**config.mk**
```make
export PLATFORM = ihp-sg13g2
export DESIGN_NAME = hex_record_formatter_flat
export DESIGN_NICKNAME = d
export VERILOG_FILES = /design/src/rtl/hex_record_formatter_pkg.sv /design/src/rtl/hex_record_formatter_if.sv /design/src/rtl/hex_record_formatter_ascii.sv /design/src/rtl/hex_record_formatter.sv /design/src/flat_wrapper.sv
export SDC_FILE = /design/constraint.sdc
export NUM_CORES = 1
export LEC_CHECK = 0
export BUFFER_PORTS_ARGS = -buffer_cell sg13g2_buf_2
export CAP_MARGIN = 20
export CORE_AREA = 20 20 119 122
export CTS_CLUSTER_SIZE = 6
export DETAILED_ROUTE_END_ITERATION = 10
export DIE_AREA = 0 0 139 142
export PLACE_DENSITY = 0.69
export SYNTH_ARGS = -nofsm -noshare
export SYNTH_HDL_FRONTEND = slang
export SYNTH_SLANG_ARGS = --single-unit
```
**constraint.sdc**
```tcl
create_clock -name clk -period 2.7 [get_ports clk]
set_clock_uncertainty 0.05 [all_clocks]
set_input_delay 0.405 -clock clk [delete_from_list [all_inputs] [get_ports clk]]
set_output_delay 0.405 -clock clk [all_outputs]
set_load 0.05 [all_outputs]
```
**src/rtl/hex_record_formatter_pkg.sv**
```systemverilog
// -----------------------------------------------------------------------------
// hex_fmt_pkg
// Shared definitions for the hex record formatter:
//   - ASCII constants for the separator, line terminator and hex digit bases
//   - FSM state encoding (the SEQ_* states are only reachable when the
//     HEX_FMT_SEQ_EN build macro is defined)
// -----------------------------------------------------------------------------
package hex_fmt_pkg;

    localparam logic [7:0] ASCII_SPACE   = 8'h20;
    localparam logic [7:0] ASCII_LF      = 8'h0A;
    localparam logic [7:0] ASCII_CR      = 8'h0D;
    localparam logic [7:0] ASCII_ZERO    = 8'h30;
    localparam logic [7:0] ASCII_LOWER_A = 8'h61;
    localparam logic [7:0] ASCII_UPPER_A = 8'h41;

    typedef enum logic [2:0] {
        ST_IDLE,
        ST_DIGIT,
        ST_SPACE,
        ST_LF,
        ST_CR,
        ST_SEQ_HI,
        ST_SEQ_LO,
        ST_SEQ_SP
    } state_e;

endpackage

```
**src/rtl/hex_record_formatter_if.sv**
```systemverilog
// -----------------------------------------------------------------------------
// hex_record_formatter_if
// Record-in / byte-out handshake bundle of the hex record formatter.
//   in_data/in_valid/in_ready : upstream FIFO read port (pop on valid&&ready)
//   out_data/out_strobe       : byte write into the UART tx FIFO
//   out_ready                 : tx FIFO not full
// Modports:
//   master : the formatter itself
//   slave  : the surrounding FIFOs (or a testbench standing in for them)
// -----------------------------------------------------------------------------
interface hex_record_formatter_if #(
    parameter int WIDTH = 28
);
    logic [WIDTH-1:0] in_data;
    logic             in_valid;
    logic             in_ready;
    logic [7:0]       out_data;
    logic             out_strobe;
    logic             out_ready;

    modport master (
        input  in_data, in_valid, out_ready,
        output in_ready, out_data, out_strobe
    );

    modport slave (
        output in_data, in_valid, out_ready,
        input  in_ready, out_data, out_strobe
    );
endinterface

```
**src/rtl/hex_record_formatter_ascii.sv**
```systemverilog
// -----------------------------------------------------------------------------
// hex_nibble_to_ascii
// Combinational 4-bit value to ASCII hex digit.
//   nibble : value 0..15
//   ascii  : '0'..'9', then 'a'..'f' (UPPERCASE=0) or 'A'..'F' (UPPERCASE=1)
// -----------------------------------------------------------------------------
module hex_nibble_to_ascii
    import hex_fmt_pkg::*;
#(
    parameter bit UPPERCASE = 1'b0
) (
    input  logic [3:0] nibble,
    output logic [7:0] ascii
);
    localparam logic [7:0] ALPHA_BASE = UPPERCASE ? ASCII_UPPER_A : ASCII_LOWER_A;

    always_comb begin
        if (nibble < 4'd10) begin
            ascii = ASCII_ZERO + {4'h0, nibble};
        end else begin
            ascii = ALPHA_BASE + {4'h0, nibble} - 8'd10;
        end
    end
endmodule

```
**src/rtl/hex_record_formatter.sv**
```systemverilog
// -----------------------------------------------------------------------------
// hex_record_formatter
// Pops one WIDTH-bit record from the upstream FIFO and writes it to the UART
// tx FIFO as an ASCII hex line: MSB digit first, an optional space before the
// last SPLIT digits, then LF, CR. Both sides are backpressured, so a record is
// never dropped or interleaved with the next one.
//
// Parameters:
//   WIDTH     record width; NIBBLES = ceil(WIDTH/4), pad bits read as zero
//   SPLIT     space before the last SPLIT digits (0 or >= NIBBLES: no space)
//   UPPERCASE 1 = 'A'-'F', 0 = 'a'-'f'
// Ports:
//   clk    system clock
//   reset  synchronous, active-low reset
//   bus    hex_record_formatter_if.master (record in, byte out)
//   busy   high while a record is being emitted
// Build option:
//   HEX_FMT_SEQ_EN  prefix every line with an 8-bit record sequence number
//                   as two hex digits and a space (wraps 0xFF -> 0x00)
// -----------------------------------------------------------------------------
module hex_record_formatter
    import hex_fmt_pkg::*;
#(
    parameter int WIDTH     = 28,
    parameter int SPLIT     = 5,
    parameter int UPPERCASE = 0
) (
    input  logic                    clk,
    input  logic                    reset,
    hex_record_formatter_if.master  bus,
    output logic                    busy
);
    localparam int NIBBLES   = (WIDTH + 3) / 4;
    localparam int SR_W      = NIBBLES * 4;
    localparam int CNT_W     = $clog2(NIBBLES + 1);
    localparam bit SPLIT_EN  = (SPLIT > 0) && (SPLIT < NIBBLES);
    localparam logic [CNT_W-1:0] NIB_CNT   = CNT_W'(NIBBLES);
    localparam logic [CNT_W-1:0] SPLIT_CNT = CNT_W'(SPLIT);

    state_e            state_q, state_d;
    logic [SR_W-1:0]   sr_q, sr_d;
    logic [CNT_W-1:0]  cnt_q, cnt_d;
    logic [CNT_W-1:0]  cnt_dec;
    logic [SR_W-1:0]   padded;
    logic [7:0]        digit_ascii;
    logic              emit_ok;
    logic              pop_ok;

    // Outputs are qualified with reset so a record cannot be popped (and
    // lost) or a byte strobed while reset is being held.
    assign emit_ok = bus.out_ready & reset;
    assign pop_ok  = bus.in_valid & reset;
    assign cnt_dec = cnt_q - CNT_W'(1);
    assign busy    = (state_q != ST_IDLE);

    always_comb begin
        padded              = '0;
        padded[WIDTH-1:0]   = bus.in_data;
    end

    hex_nibble_to_ascii #(.UPPERCASE(UPPERCASE != 0)) u_digit (
        .nibble (sr_q[SR_W-1 -: 4]),
        .ascii  (digit_ascii)
    );

`ifdef HEX_FMT_SEQ_EN
    logic [7:0] seq_q, seq_d;
    logic [3:0] seq_nibble;
    logic [7:0] seq_ascii;

    assign seq_nibble = (state_q == ST_SEQ_HI) ? seq_q[7:4] : seq_q[3:0];

    hex_nibble_to_ascii #(.UPPERCASE(UPPERCASE != 0)) u_seq (
        .nibble (seq_nibble),
        .ascii  (seq_ascii)
    );

    localparam state_e FIRST_ST = ST_SEQ_HI;
`else
    localparam state_e FIRST_ST = ST_DIGIT;
`endif

    // NOTE: every signal written here gets a default first, so no path can
    // leave it unassigned and infer a latch.
    always_comb begin
        state_d        = state_q;
        sr_d           = sr_q;
        cnt_d          = cnt_q;
        bus.in_ready   = 1'b0;
        bus.out_strobe = 1'b0;
        bus.out_data   = 8'h00;
`ifdef HEX_FMT_SEQ_EN
        seq_d          = seq_q;
`endif

        unique case (state_q)
            ST_IDLE: begin
                bus.in_ready = pop_ok;
                if (pop_ok) begin
                    sr_d    = padded;
                    cnt_d   = NIB_CNT;
                    state_d = FIRST_ST;
                end
            end

            ST_DIGIT: begin
                bus.out_data = digit_ascii;
                if (emit_ok) begin
                    bus.out_strobe = 1'b1;
                    sr_d           = sr_q << 4;
                    cnt_d          = cnt_dec;
                    // The space sits between the digit that leaves SPLIT
                    // digits remaining and the next one.
                    if (cnt_dec == '0) begin
                        state_d = ST_LF;
                    end else if (SPLIT_EN && (cnt_dec == SPLIT_CNT)) begin
                        state_d = ST_SPACE;
                    end
                end
            end

            ST_SPACE: begin
                bus.out_data = ASCII_SPACE;
                if (emit_ok) begin
                    bus.out_strobe = 1'b1;
                    state_d        = ST_DIGIT;
                end
            end

            ST_LF: begin
                bus.out_data = ASCII_LF;
                if (emit_ok) begin
                    bus.out_strobe = 1'b1;
                    state_d        = ST_CR;
                end
            end

            ST_CR: begin
                bus.out_data = ASCII_CR;
                if (emit_ok) begin
                    bus.out_strobe = 1'b1;
                    state_d        = ST_IDLE;
`ifdef HEX_FMT_SEQ_EN
                    seq_d          = seq_q + 8'd1;
`endif
                end
            end

`ifdef HEX_FMT_SEQ_EN
            ST_SEQ_HI: begin
                bus.out_data = seq_ascii;
                if (emit_ok) begin
                    bus.out_strobe = 1'b1;
                    state_d        = ST_SEQ_LO;
                end
            end

            ST_SEQ_LO: begin
                bus.out_data = seq_ascii;
                if (emit_ok) begin
                    bus.out_strobe = 1'b1;
                    state_d        = ST_SEQ_SP;
                end
            end

            ST_SEQ_SP: begin
                bus.out_data = ASCII_SPACE;
                if (emit_ok) begin
                    bus.out_strobe = 1'b1;
                    state_d        = ST_DIGIT;
                end
            end
`endif

            default: state_d = ST_IDLE;
        endcase
    end

    // NOTE: state registers use non-blocking assignments so every flop
    // samples the pre-edge value of its neighbours.
    always_ff @(posedge clk) begin
        // NOTE: reset is synchronous; it only acts on a clock edge, which
        // is why the outputs above are also gated while it is held.
        if (!reset) begin
            state_q <= ST_IDLE;
            sr_q    <= '0;
            cnt_q   <= '0;
        end else begin
            state_q <= state_d;
            sr_q    <= sr_d;
            cnt_q   <= cnt_d;
        end
    end

`ifdef HEX_FMT_SEQ_EN
    always_ff @(posedge clk) begin
        if (!reset) begin
            seq_q <= 8'h00;
        end else begin
            seq_q <= seq_d;
        end
    end
`endif

endmodule

```
**src/flat_wrapper.sv**
```systemverilog
// flat-port wrapper written by rule: the top's interface ports become plain ports
module hex_record_formatter_flat import hex_fmt_pkg::*;
#(
    parameter int WIDTH     = 28,
    parameter int SPLIT     = 5,
    parameter int UPPERCASE = 0
)
  (clk, reset, busy, bus_in_data, bus_in_valid, bus_out_ready, bus_in_ready, bus_out_data, bus_out_strobe);
  hex_record_formatter_if #(.WIDTH(WIDTH)) bus_i ();
  input  logic clk;
  input  logic reset;
  output logic busy;
  input wire logic [$bits(bus_i.in_data)-1:0] bus_in_data;
  input wire logic [$bits(bus_i.in_valid)-1:0] bus_in_valid;
  input wire logic [$bits(bus_i.out_ready)-1:0] bus_out_ready;
  output wire logic [$bits(bus_i.in_ready)-1:0] bus_in_ready;
  output wire logic [$bits(bus_i.out_data)-1:0] bus_out_data;
  output wire logic [$bits(bus_i.out_strobe)-1:0] bus_out_strobe;
  assign bus_i.in_data = bus_in_data;
  assign bus_i.in_valid = bus_in_valid;
  assign bus_i.out_ready = bus_out_ready;
  assign bus_in_ready = bus_i.in_ready;
  assign bus_out_data = bus_i.out_data;
  assign bus_out_strobe = bus_i.out_strobe;
  hex_record_formatter #(.WIDTH(WIDTH), .SPLIT(SPLIT), .UPPERCASE(UPPERCASE)) u_core (.clk(clk), .reset(reset), .bus(bus_i), .busy(busy));
endmodule
```
==> qor.tcl, run 1 <==
set qor(area_delta_synth_final_pct) 15.14
set qor(antenna_found_initial) 0
set qor(rsz_0062_raised_after_global_routing) {false}
set qor(timing.hold.worst.start) {u_core.sr_q[1]$_SDFFE_PN0P_}
set qor(mapped_cells) 200
set qor(critPathTopFamily) {simple AND/OR/NAND/NOR gates}
set qor(synth.cell_area_um2) 3787
set qor(max-vdd-ir-drop_mv) 4.307
set qor(synth_most_common_cell) {mux2_1}
set qor(numClockSinks) 34
set qor(cts-hold-fix-buffers) 0
set qor(postCtsResizedCells) 0
set qor(finalSetupViolations) 0
set qor(clk_transition_reported_paths_ns) 0.04
set qor(crit-reg2reg-capture) {u_core.sr_q[23]$_SDFFE_PN0P_}
set qor(htreeDepth) 3
set qor(std_cell_rows) 26
set qor(final_estimated_routing_congestion_in_global_placement) 0.5150
set qor(grt_pass1_wl_mm) 9.871
set qor(slowest_delay_ns) 0.25
set qor(die_y_um) 142
set qor(fillers) 619
set qor(cell_type_with_the_highest_aggregate_area_in_the_netlist) {dfrbpq_1}
set qor(worst_slew_margin_rel_pct) 89.37
set qor(arrival_ns) 1.17
set qor(post-place-cells) 274
set qor(final_design_area_no_fill_um2) 4360
set qor(outcome) {complete, no violations}
set qor(r2r_cells) 7
set qor(detailed_route_drc_error_count) 0
set qor(fp.coreArea_um2) 9671
set qor(port-buffer-count) 41
set qor(worst-setup-path-type) {register to output pin}
set qor(cp_max_fo) 8
set qor(ctsLongestPathBuffers) 2
set qor(tap_count) 0
set qor(tritoncts) {built}
set qor(max_slew.worst_pin.slew_ns) 0.2664
set qor(drv_slew) 0
set qor(diodes) 0
set qor(path_depth) 4
set qor(routed_wirelength_mm) 6.187
set qor(power.static_leakage_nw) 346.3
set qor(num_vias) 1453
set qor(p_per_area_nw_per_um2) 358.9
set qor(drtPass1Iterations) 4
set qor(slowest_stage_cell_on_the_critical_path) {dfrbpq_1}
set qor(die_w_um) 139
set qor(finalWorstPathRequiredPeriod_ns) 1.627
set qor(starting_density_of_the_core_pct) 39.16
set qor(synthFlopType) {dfrbpq_1}
set qor(synthesis.yosys.warnings) 1
set qor(detail-route-antenna-nets) 0
set qor(vias_per_cell) 5.028
set qor(post_cts.repair.setup_buffers) 0
set qor(r2r_start) {u_core.state_q[1]$_SDFFE_PN0P_}
set qor(final_cell_count_no_fill) 289
set qor(fmax_ghz) 0.6147
set qor(crit_required_ns) 2.25
set qor(netlist.area_leader.share_pct) 43.99
set qor(worst-path-buf-inv) 1
set qor(placedInstanceArea_um2) 4197
set qor(synth_top_cells_by_count) {mux2_1, dfrbpq_1, and2_1, o21ai_1, nor2_1}
set qor(cts-buffers-inserted) 9
set qor(ys_ff_latch) 34
set qor(hold_path_class) {register to register}
set qor(die-area_um2) 19740
set qor(drt_iter0_drc) 83
set qor(synth_cell_type_count) 28
set qor(hold_viol) 0
set qor(path_cells) {nor2_2, nand2_1, nor2_1, buf_2}
set qor(crit_path_end_kind) {output pin}
set qor(gr-usage-all-layers_pct) 4.629
set qor(fin_tns_setup_ns) 0
set qor(cts.root.buffer_cell) {buf_4}
set qor(final_core_utilization_pct) 45.08
set qor(vias_in_the_first_global_route) 1604
set qor(dp_hpwl_mm) 4.826
set qor(wire_per_inst_um) 21.41
set qor(synth_sequential_area_ratio_pct) 43.99
set qor(synth.avg_cell_area_um2) 18.93
set qor(period_utilisation_layout_pct) 60.25
set qor(pin_count_of_the_biggest_net_entering_global_routing) 9
set qor(drv.max_cap_violation_count) 0
set qor(grt.overflow.total) 0
set qor(drive_gt1_share_pct) 18.69
set qor(critical_path.endpoint) {bus_in_ready}
set qor(insertion_delay_ns) 0.23
set qor(design.portCount) 43
set qor(critical_path.startpoint) {u_core.state_q[1]$_SDFFE_PN0P_}
set qor(synth_top_cells_by_area) {dfrbpq_1, mux2_1, and2_1}
set qor(design.final.nets) 317
set qor(drv_fanout) 0
set qor(r2r_setup_slack_ns) 1.14
set qor(start_kind) {register}
tightest hold or removal path, cell delays in order (launching register included):
cell      delay [ns]
dfrbpq_1        0.18
a22oi_1         0.06
nor2b_1         0.04
kinds of logic (layout without fill, tap and decap cells):
family | Yosys count | in the layout | synth area share [%]
xor+xnor | 2 | 2 | 0.7667
flops | 34 | 34 | 43.99
mux | 49 | 49 | 23.48
compound gates | 23 | 23 | 5.745
buf+inv | 19 | 75 | 8.673
other cells | 2 | 35 | 0.3833
simple gates | 71 | 71 | 16.96
per-layer routing:
layer	global-route usage [%]	wire [um]	vias to the layer above	share of wire, %
Metal1	-	-	851	-
Metal2	11.48	3398	593	55
Metal3	7.557	2756	9	45
Metal4	0	32	0	0.52
Metal5	0	0	-	0
placed cells by master (no fill, tap or decap), types with 3 or more instances in the layout:
| cell type | n |
|---|---|
| mux2_1 | 49 |
| a21oi_1 | 5 |
| buf_2 | 41 |
| buf_1 | 13 |
| nor2_1 | 8 |
| inv_1 | 12 |
| nor2b_1 | 6 |
| nand2_1 | 7 |
| nand2b_1 | 5 |
| a22oi_1 | 5 |
| dfrbpq_1 | 34 |
| tiehi | 34 |
| o21ai_1 | 13 |
| buf_4 | 9 |
| or2_1 | 3 |
| and2_1 | 29 |
state kept, by name, summed over array words and instances, names as in the netlist:
name            flops
u_core.sr_q        28
u_core.cnt_q        3
u_core.state_q      3
through the flow:
step	setup slack (ns)	hold WS [ns]	total power [mW]
finish	1.073	0.2657	1.565
global route	0.9193	0.2707	1.645
CTS	1.048	0.2614	1.578
detailed placement	0.9548	0.2504	1.323
global placement	0.9747	0.2413	1.319
floorplan	1.306	0.2309	1.327
power by group:
part	switching, mW	internal, mW	total (mW)
clock	0.125	0.129	0.254
sequential	0.0382	0.780	0.818
combinational	0.228	0.264	0.493
area by class of cell:
| class | count | area (um2) | area share, % |
|---|---|---|---|
| multi-input cells | 145 | 1778 | 40.78 |
| flip-flops and latches | 34 | 1666 | 38.20 |
| tie cells | 35 | 254.0 | 5.826 |
| inverters | 6 | 32.66 | 0.7491 |
| clock buffers | 9 | 130.6 | 2.996 |
| repair buffers | 54 | 466.3 | 10.69 |
| clock inverters | 6 | 32.66 | 0.7491 |
worst min-delay path by stage:
| stage | endpoint | slack (ns) | cells past startpoint |
|---|---|---|---|
| after detailed placement | u_core.sr_q[0]$_SDFFE_PN0P_ | 0.25 | 2 |
| after global placement | u_core.sr_q[1]$_SDFFE_PN0P_ | 0.24 | 2 |
| final | u_core.sr_q[1]$_SDFFE_PN0P_ | 0.27 | 2 |
| after CTS | u_core.sr_q[1]$_SDFFE_PN0P_ | 0.26 | 2 |
| after floorplan | u_core.sr_q[0]$_SDFFE_PN0P_ | 0.23 | 2 |
| after global routing | u_core.sr_q[1]$_SDFFE_PN0P_ | 0.27 | 2 |
No activity file was read; power rests on OpenSTA's default activity.
==> run 2, diff against run 1 <==
--- a/config.mk
+++ b/config.mk
@@ -5,13 +5,14 @@
 export SDC_FILE = /design/constraint.sdc
 export NUM_CORES = 1
 export LEC_CHECK = 0
+export ABC_AREA = 1
 export BUFFER_PORTS_ARGS = -buffer_cell sg13g2_buf_2
 export CAP_MARGIN = 20
-export CORE_AREA = 20 20 119 122
+export CORE_AREA = 20 20 115 118
 export CTS_CLUSTER_SIZE = 6
 export DETAILED_ROUTE_END_ITERATION = 10
-export DIE_AREA = 0 0 139 142
-export PLACE_DENSITY = 0.69
+export DIE_AREA = 0 0 135 138
+export PLACE_DENSITY = 0.7
 export SYNTH_ARGS = -nofsm -noshare
 export SYNTH_HDL_FRONTEND = slang
 export SYNTH_SLANG_ARGS = --single-unit
==> constraint.sdc (replaced) <==
create_clock -name clk -period 1.5 [get_ports clk]
set_clock_uncertainty 0.05 [all_clocks]
set_input_delay 0.225 -clock clk [delete_from_list [all_inputs] [get_ports clk]]
set_output_delay 0.225 -clock clk [all_outputs]
set_load 0.05 [all_outputs]
==> qor.tcl, run 2 <==
set qor(worst_slew_margin_rel_pct) 92.12 ;# +2.7 points
set qor(outcome) {complete, no violations}
set qor(netlist.area_leader.share_pct) 47.25 ;# +3.3 points
set qor(drv_slew) 0 ;# unchanged
set qor(diodes) 0 ;# unchanged
set qor(finalSetupViolations) 0 ;# unchanged
set qor(grt_pass1_wl_mm) 10.58 ;# +7.1%
set qor(crit_required_ns) 1.22 ;# -1.03 ns
set qor(drv_fanout) 0 ;# unchanged
set qor(synth_most_common_cell) {a21oi_1}
set qor(finalWorstPathRequiredPeriod_ns) 1.411
set qor(routed_wirelength_mm) 6.652 ;# +7.5%
set qor(drt_iter0_drc) 87 ;# +4.8%
set qor(vias_per_cell) 5.155 ;# +2.5%
set qor(grt.overflow.total) 0 ;# unchanged
set qor(post-place-cells) 318 ;# +16%
set qor(wire_per_inst_um) 19.86 ;# -7.2%
set qor(num_vias) 1727 ;# +19%
set qor(pin_count_of_the_biggest_net_entering_global_routing) 9 ;# unchanged
set qor(r2r_setup_slack_ns) 0.23 ;# -0.91 ns
set qor(antenna_found_initial) 0 ;# unchanged
set qor(synth_cell_type_count) 22 ;# -21%
set qor(reg_top3) {u_core.sr_q: 28 flops, u_core.cnt_q: 3 flops, u_core.state_q: 3 flops}
set qor(crit_path_end_kind) {output pin}
set qor(cp_max_fo) 8 ;# unchanged
set qor(starting_density_of_the_core_pct) 39.45 ;# +0.30 points
set qor(ctsLongestPathBuffers) 2 ;# unchanged
set qor(fillers) 576 ;# -6.9%
set qor(final_cell_count_no_fill) 335 ;# +16%
set qor(tritoncts) {built}
set qor(multiInputGateArea_um2) 1530 ;# -14%
set qor(die_w_um) 135 ;# -2.9%
set qor(synth.avg_cell_area_um2) 14.63 ;# -23%
set qor(timing.hold.ws_ns) 0.1244 ;# -0.1413 ns
set qor(insertion_delay_ns) 0.23 ;# about the same
set qor(metal4WireLength_um) 83 ;# +160%
set qor(fp.coreArea_um2) 8936 ;# -7.6%
set qor(detail-route-antenna-nets) 0 ;# unchanged
set qor(worst-setup-path-type) {register to output pin}
set qor(fin_tns_setup_ns) 0 ;# unchanged
set qor(tap_count) 0 ;# unchanged
set qor(top_register) {u_core.sr_q}
set qor(p_per_area_nw_per_um2) 800.0 ;# +120%
set qor(die_y_um) 138 ;# -2.8%
set qor(synthesis.yosys.warnings) 1 ;# unchanged
set qor(final_estimated_routing_congestion_in_global_placement) 0.5033 ;# -2.3%
set qor(area_delta_synth_final_pct) 20.84
set qor(mapped_cells) 241 ;# +21%
set qor(placedInstanceArea_um2) 4072 ;# -3.0%
set qor(htreeDepth) 3 ;# unchanged
set qor(clk_transition_reported_paths_ns) 0.04 ;# about the same
set qor(hold_depth) 3 ;# +1
set qor(register_area_um2) 1669 ;# +0.22%
set qor(wl_metal3_mm) 2.991 ;# +8.5%
set qor(cell_type_with_the_highest_aggregate_area_in_the_netlist) {dfrbpq_1}
set qor(synth.cell_area_um2) 3525 ;# -6.9%
set qor(arrival_ns) 1.14 ;# -0.03 ns
set qor(final_design_area_no_fill_um2) 4260 ;# -2.3%
set qor(largest_register_ffs) 28 ;# unchanged
set qor(design.portCount) 43 ;# unchanged
set qor(mostFrequentLayoutCells) {a21oi_1, buf_2, tiehi}
set qor(hold_viol) 0 ;# unchanged
set qor(r2r_cells) 7 ;# unchanged
set qor(hold_path_class) {primary input to register}
set qor(synthFlopType) {dfrbpq_1}
set qor(fmax_ghz) 0.7087
set qor(detailed_route_drc_error_count) 0 ;# unchanged
set qor(cts.root.buffer_cell) {buf_4}
set qor(drive_gt1_share_pct) 19.10 ;# +0.42 points
set qor(port-buffer-count) 41 ;# unchanged
set qor(cts-buffers-inserted) 9 ;# unchanged
set qor(synth_top_cells_by_count) {a21oi_1, dfrbpq_1, o21ai_1, nor2b_1, nand2_1}
set qor(design.final.nets) 363 ;# +15%
set qor(max-vdd-ir-drop_mv) 7.482 ;# +74%
set qor(ys_ff_latch) 34 ;# unchanged
set qor(start_kind) {register}
set qor(power.static_leakage_nw) 304.0 ;# -12%
set qor(synth_sequential_area_ratio_pct) 47.25 ;# +3.3 points
set qor(max_slew.worst_pin.slew_ns) 0.1975 ;# -0.06888 ns
set qor(die-area_um2) 18630 ;# -5.6%
set qor(cts-hold-fix-buffers) 0 ;# unchanged
set qor(numClockSinks) 34 ;# unchanged
set qor(synth_top_cells_by_area) {dfrbpq_1, a21oi_1, o21ai_1}
set qor(post-place-ws_ns) 0.2040 ;# -0.7507 ns
set qor(report.power.total_mw) 3.408 ;# +120%
set qor(std_cell_rows) 25 ;# -3.8%
set qor(dp_hpwl_mm) 5.330 ;# +10%
set qor(drtPass1Iterations) 4 ;# unchanged
set qor(final_core_utilization_pct) 47.68 ;# +2.6 points
set qor(fin_ws_ns) 0.08888 ;# -0.9844 ns
set qor(final_common_cell) {a21oi_1}
set qor(drv.max_cap_violation_count) 0 ;# unchanged
set qor(period_utilisation_layout_pct) 94.07
set qor(route.layer.metal2.wl_mm) 3.576 ;# +5.2%
set qor(gr-usage-all-layers_pct) 5.115 ;# +0.49 points
set qor(vias_in_the_first_global_route) 1846 ;# +15%
run 2: area by class of cell:
| cell class | instances | area share, % |
|---|---|---|
| multi-input cells | 172 | 35.90 |
| tie cells | 35 | 5.963 |
| flip-flops and latches | 34 | 39.18 |
| clock buffers | 9 | 3.066 |
| clock inverters | 6 | 0.7666 |
| repair buffers | 63 | 12.95 |
| inverters | 16 | 2.172 |
run 2: path summary, 6_finish.rpt:
kind | startpoint | endpoint
worst min register to register | u_core.sr_q[1]$_SDFFE_PN0P_ | u_core.sr_q[1]$_SDFFE_PN0P_
worst min-delay path | bus_in_data[1] | u_core.sr_q[1]$_SDFFE_PN0P_
worst max-delay path | u_core.state_q[2]$_SDFFE_PN0P_ | bus_out_data[1]
worst max register to register | u_core.state_q[2]$_SDFFE_PN0P_ | u_core.sr_q[15]$_SDFFE_PN0P_
run 2: cell families after synthesis:
logic type             Yosys count  synth area share, %
XOR/XNOR                         1               0.4117
AND/OR/NAND/NOR                 85                20.54
flip-flops                      34                47.25
buffers and inverters           33                9.161
other                            2               0.4117
AO/OA/AOI/OAI                   86                22.23
run 2: power by group:
| group | switching [mW] | internal (mW) |
|---|---|---|
| Clock | 0.227 | 0.232 |
| Sequential | 0.126 | 1.62 |
| Combinational | 0.784 | 0.419 |
run 2: routing by layer:
layer	vias to the layer above	part of all wire, %	track usage [%]
Metal5	-	0	0
Metal4	0	1.2	0
Metal3	9	45	8.638
Metal2	734	54	12.16
Metal1	984	-	-
run 2: what timing repair did:
item                       4_1_cts  5_1_grt
setup buffers                    0        2
hold endpoints to repair         0        0
resized for setup                1        3
setup endpoints to repair        1        4
pin swaps                        0        1
run 2: worst max-delay path: stages, from the launching register on:
cell      delay [ns]
dfrbpq_1        0.26
nor3_2          0.13
inv_1           0.13
nor2_2          0.11
nand3_1         0.08
nand3_1         0.05
buf_2           0.15
